[src/rtl/mcp4822_pkg.sv]
// Shared definitions for the MCP4822 DAC transmit path.
// State encoding, frame layout and frame builder.
package mcp4822_pkg;

  typedef enum logic [2:0] {
    ST_IDLE,
    ST_CS_SETUP,
    ST_SHIFT,
    ST_CS_HOLD,
    ST_LDAC_GAP,
    ST_LDAC_LOW
  } state_t;

  localparam int FRAME_LEN = 16;
  localparam int BIT_AB    = 15;
  localparam int BIT_GA    = 13;
  localparam int BIT_SHDN  = 12;
  localparam int DATA_MSB  = 11;

  function automatic logic [FRAME_LEN-1:0] make_frame(
    input logic        ab,
    input logic        ga,
    input logic        shdn,
    input logic [11:0] data
  );
    logic [FRAME_LEN-1:0] f;
    f               = '0;
    f[BIT_AB]       = ab;
    f[BIT_GA]       = ga;
    f[BIT_SHDN]     = shdn;
    f[DATA_MSB:0]   = data;
    return f;
  endfunction

endpackage

[src/rtl/mcp4822_spi_tx_sck_div.sv]
// SCK half-period divider for the MCP4822 transmitter.
// Emits one-cycle strikes at the end of each low/high phase.
module spi_sck_div #(
  parameter int CLK_DIV = 4
) (
  input  logic clk,
  input  logic rst,
  input  logic en,
  output logic sck_rise,
  output logic sck_fall
);

  localparam int HW = (CLK_DIV > 1) ? $clog2(CLK_DIV + 1) : 1;
  localparam logic [HW-1:0] HALF_END = HW'(CLK_DIV - 1);

  logic [HW-1:0] hcnt;
  logic          phase;
  logic          half_end;

  assign half_end = en && (hcnt == HALF_END);
  assign sck_rise = half_end && !phase;
  assign sck_fall = half_end && phase;

  // Count out each half-period; phase restarts low whenever disabled.
  always_ff @(posedge clk or posedge rst) begin
    if (rst) begin
      hcnt  <= '0;
      phase <= 1'b0;
    end else if (!en) begin
      hcnt  <= '0;
      phase <= 1'b0;
    end else if (half_end) begin
      hcnt  <= '0;
      phase <= !phase;
    end else begin
      hcnt  <= hcnt + 1'b1;
    end
  end

endmodule

[src/rtl/mcp4822_spi_tx.sv]
// MCP4822 write-frame serialiser with LDAC strobe.
// One-deep pending buffer absorbs samples arriving mid-frame.
module mcp4822_spi_tx
  import mcp4822_pkg::*;
#(
  parameter int   CLK_DIV  = 4,
  parameter int   LDAC_CYC = 16,
  parameter logic CHANNEL  = 1'b0,
  parameter logic GAIN_1X  = 1'b1,
  parameter logic SHDN_N   = 1'b1
) (
  input  logic        clk,
  input  logic        rst,
  input  logic [11:0] i_DATA,
  input  logic        i_DV,
  output logic        SCK,
  output logic        MOSI,
  output logic        CS,
  output logic        LDAC,
  output logic        o_BUSY,
  output logic        o_DROP
);

  localparam int CMAX = (CLK_DIV > LDAC_CYC) ? CLK_DIV : LDAC_CYC;
  localparam int CW   = $clog2(CMAX + 1);
  localparam logic [CW-1:0] DIV_END  = CW'(CLK_DIV - 1);
  localparam logic [CW-1:0] LDAC_END = CW'(LDAC_CYC - 1);
  localparam logic [3:0]    LAST_BIT = 4'(FRAME_LEN - 1);

  state_t         state, state_nx;
  logic [CW-1:0]  cnt, cnt_nx;
  logic [3:0]     bit_cnt, bit_cnt_nx;
  logic [15:0]    sreg, sreg_nx;
  logic           sck_r, sck_nx;
  logic           mosi_r, mosi_nx;
  logic           cs_r, cs_nx;
  logic           ldac_r, ldac_nx;
  logic           busy_r, busy_nx;
  logic           drop_r, drop_nx;
  logic           pend, pend_nx;
  logic [11:0]    pend_data, pend_data_nx;
  logic           dv_q;
  logic           rise;
  logic           sck_rise, sck_fall;
  logic [15:0]    launch_frame;

  assign rise = i_DV && !dv_q;
  assign launch_frame = make_frame(CHANNEL, GAIN_1X, SHDN_N,
                                   pend ? pend_data : i_DATA);

  spi_sck_div #(
    .CLK_DIV (CLK_DIV)
  ) u_sck_div (
    .clk      (clk),
    .rst      (rst),
    .en       (state == ST_SHIFT),
    .sck_rise (sck_rise),
    .sck_fall (sck_fall)
  );

  // Edge detector; starts high so a level present at reset is ignored.
  always_ff @(posedge clk or posedge rst) begin
    if (rst) dv_q <= 1'b1;
    else     dv_q <= i_DV;
  end

  // Next-state, datapath and output decisions.
  always_comb begin
    state_nx     = state;
    cnt_nx       = cnt;
    bit_cnt_nx   = bit_cnt;
    sreg_nx      = sreg;
    sck_nx       = sck_r;
    mosi_nx      = mosi_r;
    cs_nx        = cs_r;
    ldac_nx      = ldac_r;
    busy_nx      = busy_r;
    drop_nx      = 1'b0;
    pend_nx      = pend;
    pend_data_nx = pend_data;

    case (state)
      ST_IDLE: begin
        if (pend || rise) begin
          sreg_nx    = launch_frame;
          mosi_nx    = launch_frame[FRAME_LEN-1];
          cs_nx      = 1'b0;
          busy_nx    = 1'b1;
          cnt_nx     = '0;
          bit_cnt_nx = '0;
          state_nx   = ST_CS_SETUP;
          if (pend) begin
            pend_nx = rise;
            if (rise) pend_data_nx = i_DATA;
          end
        end
      end
      ST_CS_SETUP: begin
        if (cnt == DIV_END) begin
          cnt_nx   = '0;
          state_nx = ST_SHIFT;
        end else begin
          cnt_nx = cnt + 1'b1;
        end
      end
      ST_SHIFT: begin
        if (sck_rise) sck_nx = 1'b1;
        if (sck_fall) begin
          sck_nx = 1'b0;
          if (bit_cnt == LAST_BIT) begin
            mosi_nx  = 1'b0;
            cnt_nx   = '0;
            state_nx = ST_CS_HOLD;
          end else begin
            sreg_nx    = {sreg[14:0], 1'b0};
            mosi_nx    = sreg[14];
            bit_cnt_nx = bit_cnt + 1'b1;
          end
        end
      end
      ST_CS_HOLD: begin
        if (cnt == DIV_END) begin
          cnt_nx   = '0;
          cs_nx    = 1'b1;
          state_nx = ST_LDAC_GAP;
        end else begin
          cnt_nx = cnt + 1'b1;
        end
      end
      ST_LDAC_GAP: begin
        if (cnt == LDAC_END) begin
          cnt_nx   = '0;
          ldac_nx  = 1'b0;
          state_nx = ST_LDAC_LOW;
        end else begin
          cnt_nx = cnt + 1'b1;
        end
      end
      ST_LDAC_LOW: begin
        if (cnt == LDAC_END) begin
          cnt_nx   = '0;
          ldac_nx  = 1'b1;
          busy_nx  = 1'b0;
          state_nx = ST_IDLE;
        end else begin
          cnt_nx = cnt + 1'b1;
        end
      end
      default: begin
        cnt_nx   = '0;
        sck_nx   = 1'b0;
        mosi_nx  = 1'b0;
        cs_nx    = 1'b1;
        ldac_nx  = 1'b1;
        busy_nx  = 1'b0;
        state_nx = ST_IDLE;
      end
    endcase

    if (state != ST_IDLE && rise) begin
      pend_nx      = 1'b1;
      pend_data_nx = i_DATA;
      drop_nx      = pend;
    end
  end

  // State and registered outputs; reset abandons any frame in flight.
  always_ff @(posedge clk or posedge rst) begin
    if (rst) begin
      state     <= ST_IDLE;
      cnt       <= '0;
      bit_cnt   <= '0;
      sreg      <= '0;
      sck_r     <= 1'b0;
      mosi_r    <= 1'b0;
      cs_r      <= 1'b1;
      ldac_r    <= 1'b1;
      busy_r    <= 1'b0;
      drop_r    <= 1'b0;
      pend      <= 1'b0;
      pend_data <= '0;
    end else begin
      state     <= state_nx;
      cnt       <= cnt_nx;
      bit_cnt   <= bit_cnt_nx;
      sreg      <= sreg_nx;
      sck_r     <= sck_nx;
      mosi_r    <= mosi_nx;
      cs_r      <= cs_nx;
      ldac_r    <= ldac_nx;
      busy_r    <= busy_nx;
      drop_r    <= drop_nx;
      pend      <= pend_nx;
      pend_data <= pend_data_nx;
    end
  end

  assign SCK    = sck_r;
  assign MOSI   = mosi_r;
  assign CS     = cs_r;
  assign LDAC   = ldac_r;
  assign o_BUSY = busy_r;
  assign o_DROP = drop_r;

endmodule

[config.mk]
export PLATFORM = ihp-sg13g2
export DESIGN_NAME = mcp4822_spi_tx
export DESIGN_NICKNAME = d
export VERILOG_FILES = /design/src/rtl/mcp4822_pkg.sv /design/src/rtl/mcp4822_spi_tx_sck_div.sv /design/src/rtl/mcp4822_spi_tx.sv
export SDC_FILE = /design/constraint.sdc
export NUM_CORES = 1
export LEC_CHECK = 0
export BUFFER_PORTS_ARGS = -buffer_cell sg13g2_buf_2
export CAP_MARGIN = 40
export CELL_PAD_IN_SITES_DETAIL_PLACEMENT = 1
export CELL_PAD_IN_SITES_GLOBAL_PLACEMENT = 1
export CORE_UTILIZATION = 52
export CTS_BUF_LIST = sg13g2_buf_8 sg13g2_buf_16
export DETAILED_ROUTE_END_ITERATION = 16
export GPL_TIMING_DRIVEN = 0
export PLACE_DENSITY_LB_ADDON = 0.1
export SYNTH_ARGS = -nofsm -noshare
export SYNTH_HDL_FRONTEND = slang
export SYNTH_SLANG_ARGS = --single-unit
[constraint.sdc]
create_clock -name clk -period 3.6 [get_ports clk]
set_input_delay 0.36 -clock clk [delete_from_list [all_inputs] [get_ports clk]]
set_output_delay 0.36 -clock clk [all_outputs]
set_load 0.02 [all_outputs]
Word-level counts from Yosys, hierarchy flattened
Index checks and enable logic that the tools add are counted.
{"block": "word_totals", "reg_bits": 51, "elab_cells": 125, "in_bits": 15, "output_inout_bits": 6}
{"block": "classes", "bitwise_logic": 5, "n_reduce_logical": 32, "eq_ne": 19, "n_addsub": 3, "n_mux": 51}
{"op": "$mux 12", "count": 6}
{"op": "$mux 15", "count": 3}
{"op": "$pmux 15 s2", "count": 1}
{"op": "$mux 3", "count": 9}
{"op": "$mux 5", "count": 5}
{"op": "$pmux 5 s4", "count": 1}
{"op": "$ne 2x2->1 const B", "count": 9}
{"op": "$pmux 3 s6", "count": 1}
{"op": "$mux 1", "count": 16}
{"op": "$reduce_or 4->1", "count": 4}
{"op": "$reduce_and 3->1", "count": 5}
{"op": "$mux 4", "count": 3}
{"op": "$pmux 1 s3", "count": 4}
{"op": "$reduce_bool 2->1", "count": 5}
{"op": "$eq 3x2->1 const B", "count": 3}
{"op": "$pmux 4 s2", "count": 1}
{"op": "$reduce_and 4->1", "count": 2}
{"op": "$reduce_and 7->1", "count": 1}
{"op": "$eq 3x3->1 const B", "count": 2}
{"op": "$add 5x1->5 const B", "count": 1}
{"op": "$eq 5x2->1 const B", "count": 1}
{"op": "$eq 5x4->1 const B", "count": 1}
{"op": "$logic_and 1x1->1", "count": 5}
{"op": "$not 1->1", "count": 5}
{"op": "other kinds (13)", "count": 16}

Longest topological paths before layout
Gate-level depths: netlist of run 1.
{"block": "depth", "word_depth": 7, "ltp_mapped": 8, "depth_no_buf": 5}

Cells and area by module
From an unflattened synthesis of run 1, not the netlist that was laid out.
{"block": "unflattened", "cells_unflattened": 258, "area_unflattened_um2": 4604.9}
{"module": "mcp4822_spi_tx", "n_inst": 1, "cells_each": 240, "area_per_inst_um2": 4274.7, "seq_area_each_um2": 2302.5}
{"module": "spi_sck_div", "n_inst": 1, "cells_each": 18, "area_per_inst_um2": 330.2, "seq_area_each_um2": 196.0}

Worst setup path after synthesis of run 1
OpenSTA, ideal clock, no wires.
{"block": "synth_path", "path_type": "input to register", "startpoint": "input port i_DV", "endpoint": "register sreg[3]", "required_ns": 3.478, "t_arrival_ns": 0.938, "path_slack_ns": 2.540, "n_path_buf": 1, "stages": 5, "setup_time_ns": 0.122, "cell_sequence": "and2_1 -> o21ai_1 -> a21oi_2 -> buf_8 -> mux2_1"}
{"block": "synth_between", "elab_chain_len": 4}
{"element": "from (decl)", "line_no": "mcp4822_spi_tx.sv:15", "rtl": "input logic i_DV,"}
{"element": "$logic_and 1x1->1", "line_no": "mcp4822_spi_tx.sv:47", "rtl": "assign rise = i_DV && !dv_q;"}
{"element": "$logic_or 1x1->1", "line_no": "mcp4822_spi_tx.sv:84", "rtl": "if (pend || rise) begin"}
{"element": "$ne 2x2->1 (no line)"}
{"element": "$reduce_and 4->1 (no line)"}
{"element": "to (signal assigned)", "line_no": "mcp4822_spi_tx.sv:186", "rtl": "sreg <= sreg_nx;"}
{"element": "to (decl)", "line_no": "mcp4822_spi_tx.sv:33", "rtl": "logic [15:0] sreg, sreg_nx;"}
No other way between the ends.
A chain may end at the register's enable or synchronous reset.

Worst setup path after layout of run 1
{"block": "layout_path", "startpoint": "register state[0]", "endpoint": "register sreg[6]"}
{"block": "layout_between", "elab_chain_len": 5, "elab_cells_between_ends": 10, "cone_classes": "eq/ne: 4; mux: 1; reduce/logical: 5"}
{"element": "from (decl)", "line_no": "mcp4822_spi_tx.sv:30", "rtl": "state_t state, state_nx;"}
{"element": "from (signal assigned)", "line_no": "mcp4822_spi_tx.sv:183", "rtl": "state <= state_nx;"}
{"element": "$eq 3x2->1", "line_no": "mcp4822_spi_tx.sv:56, mcp4822_spi_tx.sv:82"}
{"element": "$logic_and 1x1->1", "line_no": "mcp4822_spi_tx_sck_div.sv:20", "rtl": "assign half_end = en && (hcnt == HALF_END);"}
{"element": "$logic_and 1x1->1", "line_no": "mcp4822_spi_tx_sck_div.sv:22", "rtl": "assign sck_fall = half_end && phase;"}
{"element": "$ne 2x2->1 (no line)"}
{"element": "$reduce_and 4->1 (no line)"}
Parallel ways exist; a longest one is shown, timed or not.

==> impl_metrics.toml, run 1 <==
[final_layout]
nets = 326
syn_to_final_growth_pct = 12.1
final_common_cell = "dfrbpq_1"
final_cell_mix = "51 x dfrbpq_1, 36 x o21ai_1, 25 x mux2_1"
num-fill-cells = 548
post-route-cell-area_um2 = 5250
n_antenna_cell = 0
drive_gt1_frac = 0.140
final_util = 0.612

[timing]
worst_slew_pin_slew_ns = 0.352
fin_skew_ns = 0.00329
fin_ws_ns = 1.93
setup_violations = 0
final.setup.tns_ns = 0
timing.final.crit_share = 0.465
slew_viol_final = 0
fmax_mhz = 597
report.final.hold_viol_count = 0
finalCriticalPeriod_ns = 1.67
drv_fanout = 0
rsz0062_at_grt = "false"
max_slew_margin = 0.860

[detailed_routing]
wl_mm = 8.74
via_per_inst = 6.24
drt-initial-drc-count = 126
drtAntennaViolNets = 0
vias = 1960
firstDrtPassIters = 4
wire_per_inst_um = 27.8
drcViolationCount = 0

[power_and_ir_drop]
p_leak_nw = 208
power_density_nw_per_um2 = 220
peakVddDrop_uv = 1660

[global_route]
grt_first_pass_wirelength_mm = 14.2
grt_max_degree = 9
grt_pass1_vias = 2191
antenna_found_initial = 0
grtUsageTotal = 0.0750
gr-total-overflow = 0

[setup_path]
critical_path_required_ns = 3.66
critPathSlowestCell = "dfrbpq_1"
path_class = "reg2reg"
worst_setup_path_end_kind = "flop"
cp-start-kind = "flop"
worstPathCellList = "buf_8, buf_1, nor2_2, and2_1, buf_4, buf_1, buf_4, buf_1, o21ai_1, mux2_1"
cpMostUsedCell = "buf_1"
cp_max_fo = 8
slowest_delay_ns = 0.18
arrival_ns = 1.73

[placed_design]
dpl.hpwl_mm = 6.64
postPlaceCellArea_um2 = 5010
port_buffers = 20
place.gp.congestion = 0.455
place_ws_ns = 1.93

[die]
num_rows = 24
die_area_um2 = 16900
core-area_um2 = 8580
initial_core_util = 0.546
die_w_um = 130
die_h_um = 130
taps = 0
ios = 21

[clock_tree]
cts.path.max_buffers = 2
root_buffer = "buf_8"
post_cts_resized = 0
tritoncts = "built"
cts.sinks = 51
cts_made_buffers = 9
postCtsSetupRepairBufs = 0
htree_levels = 3
holdBufCountCts = 0
clkTransAtPathRegs_ns = 0.03
clk_latency_ns = 0.18

[synth]
synth_top_area_cell = "dfrbpq_1"
syn-num-nets = 275
synth_area_leaders = "dfrbpq_1 53%, mux2_1 9.7%, o21ai_1 7.0%, a21oi_1 3.5%, nand2_1 3.4%"
synth_top_area_share = 0.533
synth_area_um2 = 4690
yosys_warnings = 1
syn_area_per_cell_um2 = 18.0
syn-instance-count = 260
synth_cell_types = 28
ys_ff_latch = 51
ys_seq_area_frac = 0.533

[status]
status = "finished, final reports clean"

[flow_run]
drv_cap = 0

[worst_hold_path]
min_path_type = "reg2reg"
-- critical path, delay by kind of cell (launching register included) --
| family | cells | cell delay [ns] |
|---|---|---|
| AND/OR/NAND/NOR | 2 | 0.31 |
| flip-flops | 1 | 0.18 |
| multiplexers | 1 | 0.13 |
| AO/OA/AOI/OAI | 1 | 0.12 |
| buffers and inverters | 6 | 0.82 |
-- cells by family after synthesis --
kind of cell           after synthesis  share of synthesized area
AO/OA/AOI/OAI                       67                      0.139
XOR/XNOR                             3                    0.00929
buffers and inverters               31                     0.0681
flip-flops                          51                      0.533
multiplexers                        25                     0.0968
AND/OR/NAND/NOR                     83                      0.153
-- synth_stat cells --
cell type	instances
nand3b_1	2
buf_1	3
nand2_2	1
a221oi_1	1
nor2_1	13
buf_4	6
a21oi_1	18
nand2b_1	3
a21o_1	8
nand2_1	22
nor3_1	5
a21oi_2	1
o21ai_1	36
or3_1	1
and2_1	5
and3_1	1
nand4_1	3
inv_1	17
nand3_1	7
xnor2_1	3
mux2_1	25
or2_1	2
nor2b_1	14
a22oi_1	3
nor4_1	2
nor2_2	2
dfrbpq_1	51
buf_8	5
-- final cells by class --
type,instances,area (µm²),area share
clock inverter,5,27.2,0.00518
sequential,51,2500,0.476
clock buffer,9,212,0.0404
inverter,17,92.5,0.0176
buffer,14,227,0.0432
timing repair buffer,40,327,0.0622
multi-input combinational,178,1870,0.356
-- through the flow --
step	hold WS, ns	cells	power, mW
finish	0.292	314	1.16
global route	0.308	314	1.19
CTS	0.298	314	1.16
detailed placement	0.289	300	0.833
global placement	0.279	280	0.830
floorplan	0.262	260	0.816
-- final timing paths --
kind / startpoint / endpoint / cells after the start / slack (ns)
worst min-delay path: u_sck_div.hcnt[2] / u_sck_div.hcnt[2] / 1 / 0.29
max in group asynchronous: rst / sreg[2] / 5 / 2.40
min in group asynchronous: rst / sreg[1] / 3 / 0.61
worst min register to register: u_sck_div.hcnt[2] / u_sck_div.hcnt[2] / 1 / 0.29
worst max-delay path: state[0] / sreg[6] / 10 / 1.93
worst max register to register: state[0] / sreg[6] / 10 / 1.93
-- sequential cells by signal, indices dropped and copies added (netlist names) --
name             flops
CS                   1
LDAC                 1
MOSI                 1
SCK                  1
bit_cnt              4
cnt                  5
dv_q                 1
o_BUSY               1
o_DROP               1
pend                 1
pend_data           12
sreg                15
state                3
u_sck_div.hcnt       3
u_sck_div.phase      1
-- where the power goes --
| group | total (mW) | switching, mW | internal (mW) |
|---|---|---|---|
| clock network | 0.333 | 0.144 | 0.188 |
| logic | 0.0440 | 0.0197 | 0.0243 |
| registers | 0.782 | 0.00670 | 0.775 |
| total | 1.16 | 0.171 | 0.987 |
-- layer usage --
layer,vias up,GRT usage,wire (µm)
Metal5,-,0,0
Metal4,0,0.00138,184
Metal3,25,0.115,3820
Metal2,895,0.194,4730
Metal1,1040,-,-
No activity file was read; power rests on OpenSTA's default activity.
==> inputs of run 2 (changes only) <==
--- a/config.mk
+++ b/config.mk
@@ -9,7 +9,7 @@
 export CAP_MARGIN = 40
 export CELL_PAD_IN_SITES_DETAIL_PLACEMENT = 1
 export CELL_PAD_IN_SITES_GLOBAL_PLACEMENT = 1
-export CORE_UTILIZATION = 52
+export CORE_UTILIZATION = 48
 export CTS_BUF_LIST = sg13g2_buf_8 sg13g2_buf_16
 export DETAILED_ROUTE_END_ITERATION = 16
 export GPL_TIMING_DRIVEN = 0
==> constraint.sdc (replaced) <==
create_clock -name clk -period 1.55 [get_ports clk]
set_input_delay 0.155 -clock clk [delete_from_list [all_inputs] [get_ports clk]]
set_output_delay 0.155 -clock clk [all_outputs]
set_load 0.02 [all_outputs]
==> impl_metrics.toml, run 2 (synthesis gave the netlist of run 1 again) <==
[global_route]
antenna_found_initial = 0
busiest_layer = "Metal2"
grt_util_metal3 = 0.114
metal2_usage = 0.179
grtUsageTotal = 0.0713
grt_pass1_vias = 2232
grt_max_degree = 9
grt_first_pass_wirelength_mm = 14.1
metal4_usage = 0
gr-total-overflow = 0

[final_layout]
final_common_cell = "dfrbpq_1"
post-route-cell-area_um2 = 5300
largest_register_ffs = 15
reg_top3 = "sreg: 15 flops, pend_data: 12 flops, cnt: 5 flops"
syn_to_final_growth_pct = 13.1
n_antenna_cell = 0
nets = 330
largest_register = "sreg"
final_cell_mix = "51 x dfrbpq_1, 36 x o21ai_1, 25 x mux2_1, 25 x buf_2"
drive_gt1_frac = 0.157
final_util = 0.570

[clock_tree]
root_buffer = "buf_8"
tritoncts = "built"
cts.sinks = 51
clk_latency_ns = 0.18
holdBufCountCts = 0
cts_made_buffers = 9
cts.path.max_buffers = 2
clkTransAtPathRegs_ns = 0.03
htree_levels = 3

[setup_path]
cpLargestDelayFamily = "buffers and inverters"
r2r_start = "state[2]"
critPathSlowestCell = "buf_1"
cp-start-kind = "flop"
cp_max_fo = 8
arrival_ns = 1.52
r2r_end = "pend_data[7]"
r2r_slack_ns = 0.08
worstPathCellList = "buf_4, buf_1, nor4_2, nor2_2, buf_4, buf_1, mux2_1"
path_buf_inv = 4
worst_setup_path_end_kind = "flop"
critical_path_required_ns = 1.60
reg2regPathDepth = 7
path_class = "reg2reg"
slowest_delay_ns = 0.26

[detailed_routing]
wl_metal4_um = 124
wl_mm = 8.46
firstDrtPassIters = 4
drtAntennaViolNets = 0
dr_wl_metal3_mm = 3.77
drt-initial-drc-count = 124
vias = 1996
via_per_inst = 6.28
drcViolationCount = 0
wl_metal2_mm = 4.57
wire_per_inst_um = 26.6

[power_and_ir_drop]
pwr-share-seq = 0.676
internal_power_mw = 2.29
p_leak_nw = 253
peakVddDrop_uv = 4820
power.share.clock = 0.285
switchingPower_mw = 0.389
power_density_nw_per_um2 = 506
power_frac_comb = 0.039
swShare = 0.145

[timing]
rsz0062_at_grt = "false"
fin_ws_ns = 0.0840
holdWs_ns = 0.114
report.final.hold_viol_count = 0
fmax_mhz = 682
finalCriticalPeriod_ns = 1.47
worst_slew_pin_slew_ns = 0.328
timing.final.crit_share = 0.946
fin_skew_ns = 0.00410
drv_fanout = 0
setup_violations = 0
slew_viol_final = 0
max_slew_margin = 0.869

[die]
core-area_um2 = 9300
die_h_um = 134
die_w_um = 134
ios = 21
die_area_um2 = 17900
taps = 0
initial_core_util = 0.504
num_rows = 25

[worst_hold_path]
holdPathEnd = "dv_q"
min_path_type = "in2reg"
min_path_cells = 2
holdCritStartpoint = "i_DV"

[flow_run]
drv_cap = 0

[status]
status = "finished, final reports clean"

[placed_design]
port_buffers = 20
place_ws_ns = -0.132
place.gp.congestion = 0.466
postPlaceCellArea_um2 = 5020
dpl.hpwl_mm = 6.35
[run 2: how the worst max path moves through the flow]
stage | from | to | cells after the start
floorplan | rst | CS | 1
detailed placement | state[0] | sreg[4] | 10
global route | state[2] | pend_data[7] | 7
CTS | state[0] | pend_data[7] | 7
finish | state[2] | pend_data[7] | 7
global placement | rst | u_sck_div.hcnt[1] | 2
[run 2: repair_timing]
| action | 4_1_cts | 5_1_grt |
|---|---|---|
| gates resized for setup | 2 | 4 |
| pin swaps | 1 | 0 |
| endpoints found under the setup margin | 13 | 21 |
| setup buffers | 2 | 1 |
[run 2: metrics by stage]
| step | total power, mW | TNS, ns | std cells |
|---|---|---|---|
| 3_5_place_dp | 1.93 | -1.35 | 301 |
| 5_1_grt | 2.77 | 0 | 318 |
| 6_report | 2.68 | 0 | 318 |
| 2_1_floorplan | 1.90 | 0 | 260 |
| 4_1_cts | 2.70 | 0 | 317 |
| 3_3_place_gp | 1.93 | -6.18 | 280 |
[run 2: power groups by stage]
stage               sequential, mW  clock, mW  combinational [mW]
floorplan                     1.83          0              0.0673
global placement              1.83          0              0.0936
detailed placement            1.83          0               0.104
CTS                           1.81      0.783               0.105
global route                  1.82      0.841               0.115
finish                        1.81      0.765               0.103
[run 2: per-layer routing]
layer	share of wire	vias to the layer above
Metal1	-	1044
Metal3	0.45	15
Metal5	0	-
Metal4	0.015	0
Metal2	0.54	937
[run 2: layout make-up]
cell class              instances  area [µm²]
fillers                       595        4000
flip-flops and latches         51        2500
multi-input cells             178        1880
repair buffers                 44         365
plain buffers                  14         227
clock buffers                   9         212
inverters                      17        92.5
clock inverters                 5        27.2
==> inputs of run 3 (changes only) <==
--- a/config.mk
+++ b/config.mk
@@ -13,7 +13,8 @@
 export CTS_BUF_LIST = sg13g2_buf_8 sg13g2_buf_16
 export DETAILED_ROUTE_END_ITERATION = 16
 export GPL_TIMING_DRIVEN = 0
-export PLACE_DENSITY_LB_ADDON = 0.1
+export PLACE_DENSITY_LB_ADDON = 0.15
+export SETUP_SLACK_MARGIN = 0.2
 export SYNTH_ARGS = -nofsm -noshare
 export SYNTH_HDL_FRONTEND = slang
 export SYNTH_SLANG_ARGS = --single-unit
==> impl_metrics.toml, run 3 (synthesis gave the netlist of run 1 again) <==
[placed_design]
post-place-cells = 301
dpl.hpwl_mm = 6.39
postPlaceCellArea_um2 = 5020
place_ws_ns = -0.172
place.gp.congestion = 0.455
port_buffers = 20

[clock_tree]
root_buffer = "buf_8"
tritoncts = "built"
clk_latency_ns = 0.18
htree_levels = 3
cts_made_buffers = 9
cts.sinks = 51
cts.path.max_buffers = 2
clkTransAtPathRegs_ns = 0.03
holdBufCountCts = 0

[final_layout]
largest_register_ffs = 15
syn_to_final_growth_pct = 14.9
nets = 335
reg_top3 = "sreg: 15 flops, pend_data: 12 flops, cnt: 5 flops"
n_antenna_cell = 0
instances_no_fill = 323
final_util = 0.579
drive_gt1_frac = 0.170
num-fill-cells = 604
final_common_cell = "dfrbpq_1"
post-route-cell-area_um2 = 5380
largest_register = "sreg"
final_cell_mix = "51 x dfrbpq_1, 36 x o21ai_1, 25 x mux2_1, 25 x buf_2"

[setup_path]
critPathSlowestCell = "dfrbpq_1"
r2r_start = "state[0]"
worstPathCellList = "buf_8, buf_4, nor2_2, and2_1, buf_4, buf_8, buf_4, buf_4, a21oi_1, mux2_1"
r2r_slack_ns = 0.29
reg2regPathDepth = 10
r2r_end = "sreg[1]"
cp_max_fo = 8
cpMostUsedCell = "buf_4"
cp-start-kind = "flop"
slowest_delay_ns = 0.19
arrival_ns = 1.32
worst_setup_path_end_kind = "flop"
path_class = "reg2reg"
critical_path_required_ns = 1.61

[detailed_routing]
wire_per_inst_um = 27.6
drt-initial-drc-count = 111
drcViolationCount = 0
top_layer = "Metal4"
drtAntennaViolNets = 0
wl_metal4_um = 93
dr_wl_metal3_mm = 3.96
wl_mm = 8.90
firstDrtPassIters = 4
via_per_inst = 6.22
vias = 2009
wl_metal2_mm = 4.84

[timing]
setup_violations = 0
fmax_mhz = 793
max_slew_margin = 0.871
timing.final.crit_share = 0.814
report.final.hold_viol_count = 0
holdWs_ns = 0.111
fin_skew_ns = 0.00302
finalCriticalPeriod_ns = 1.26
rsz0062_at_grt = "true"
slew_viol_final = 0
drv_fanout = 0
worst_slew_pin_slew_ns = 0.323
fin_ws_ns = 0.289

[status]
status = "finished, final reports clean"

[global_route]
grt_first_pass_wirelength_mm = 14.4
grtUsageTotal = 0.0727
grt_max_degree = 9
antenna_found_initial = 0
grt_pass1_vias = 2207
gr-total-overflow = 0

[flow_run]
drv_cap = 0

[power_and_ir_drop]
p_leak_nw = 246
power_density_nw_per_um2 = 500
peakVddDrop_uv = 3840

[die]
initial_core_util = 0.504
die_h_um = 134
taps = 0
num_rows = 25
die_w_um = 134
ios = 21
die_area_um2 = 17900
core-area_um2 = 9300

[worst_hold_path]
holdPathEnd = "dv_q"
min_path_cells = 2
holdCritStartpoint = "i_DV"
min_path_type = "in2reg"
==> run 3: cell count changes in the layout (fill, tap and decap cells not counted), sizes merged <==
cell / change
buf: +5
==> run 3: metal layers <==
metal / vias up / GRT usage
Metal5: - / 0
Metal4: 0 / 0
Metal3: 17 / 0.114
Metal2: 939 / 0.185
Metal1: 1053 / -
==> run 3: worst max-delay path by stage <==
stage	cells after the start	slack, ns	startpoint	to
after global placement	2	-0.13	rst	SCK
after detailed placement	11	-0.17	state[0]	sreg[3]
final	10	0.29	state[0]	sreg[1]
after CTS	6	0.20	bit_cnt[2]	sreg[8]
after floorplan	1	0.29	rst	CS
after global routing	11	0.18	state[0]	sreg[2]
==> run 3: per-stage QoR <==
| step | total power, mW | TNS (ns) |
|---|---|---|
| 2_1_floorplan | 1.90 | 0 |
| 3_3_place_gp | 1.93 | -5.93 |
| 3_5_place_dp | 1.93 | -1.95 |
| 4_1_cts | 2.71 | 0 |
| 5_1_grt | 2.78 | 0 |
| 6_report | 2.69 | 0 |
==> run 3: cell type report <==
cell class	count	area, µm²	share of cell area
buffer	14	227	0.0421
clock buffer	9	212	0.0394
timing repair buffer	49	446	0.0829
sequential	51	2500	0.464
multi-input combinational	178	1880	0.349
inverter	17	92.5	0.0172
clock inverter	5	27.2	0.00506
==> run 3: worst max-delay path: cells and delay by family, from the launching register on <==
family          cells  cell delay [ns]
buf+inv             6             0.56
flops               1             0.19
simple gates        2             0.18
mux                 1             0.12
compound gates      1             0.08
==> run 3: report_power, final <==
group,internal (mW),switching [mW]
combinational,0.0570,0.0457
clock,0.437,0.337
sequential,1.80,0.0153
==> run 3: timing repair <==
action | CTS | global route
setup buffers | 4 | 4
gates cloned | 0 | 0
resized for setup | 11 | 5
setup endpoints to repair | 29 | 28
pin swaps | 1 | 2
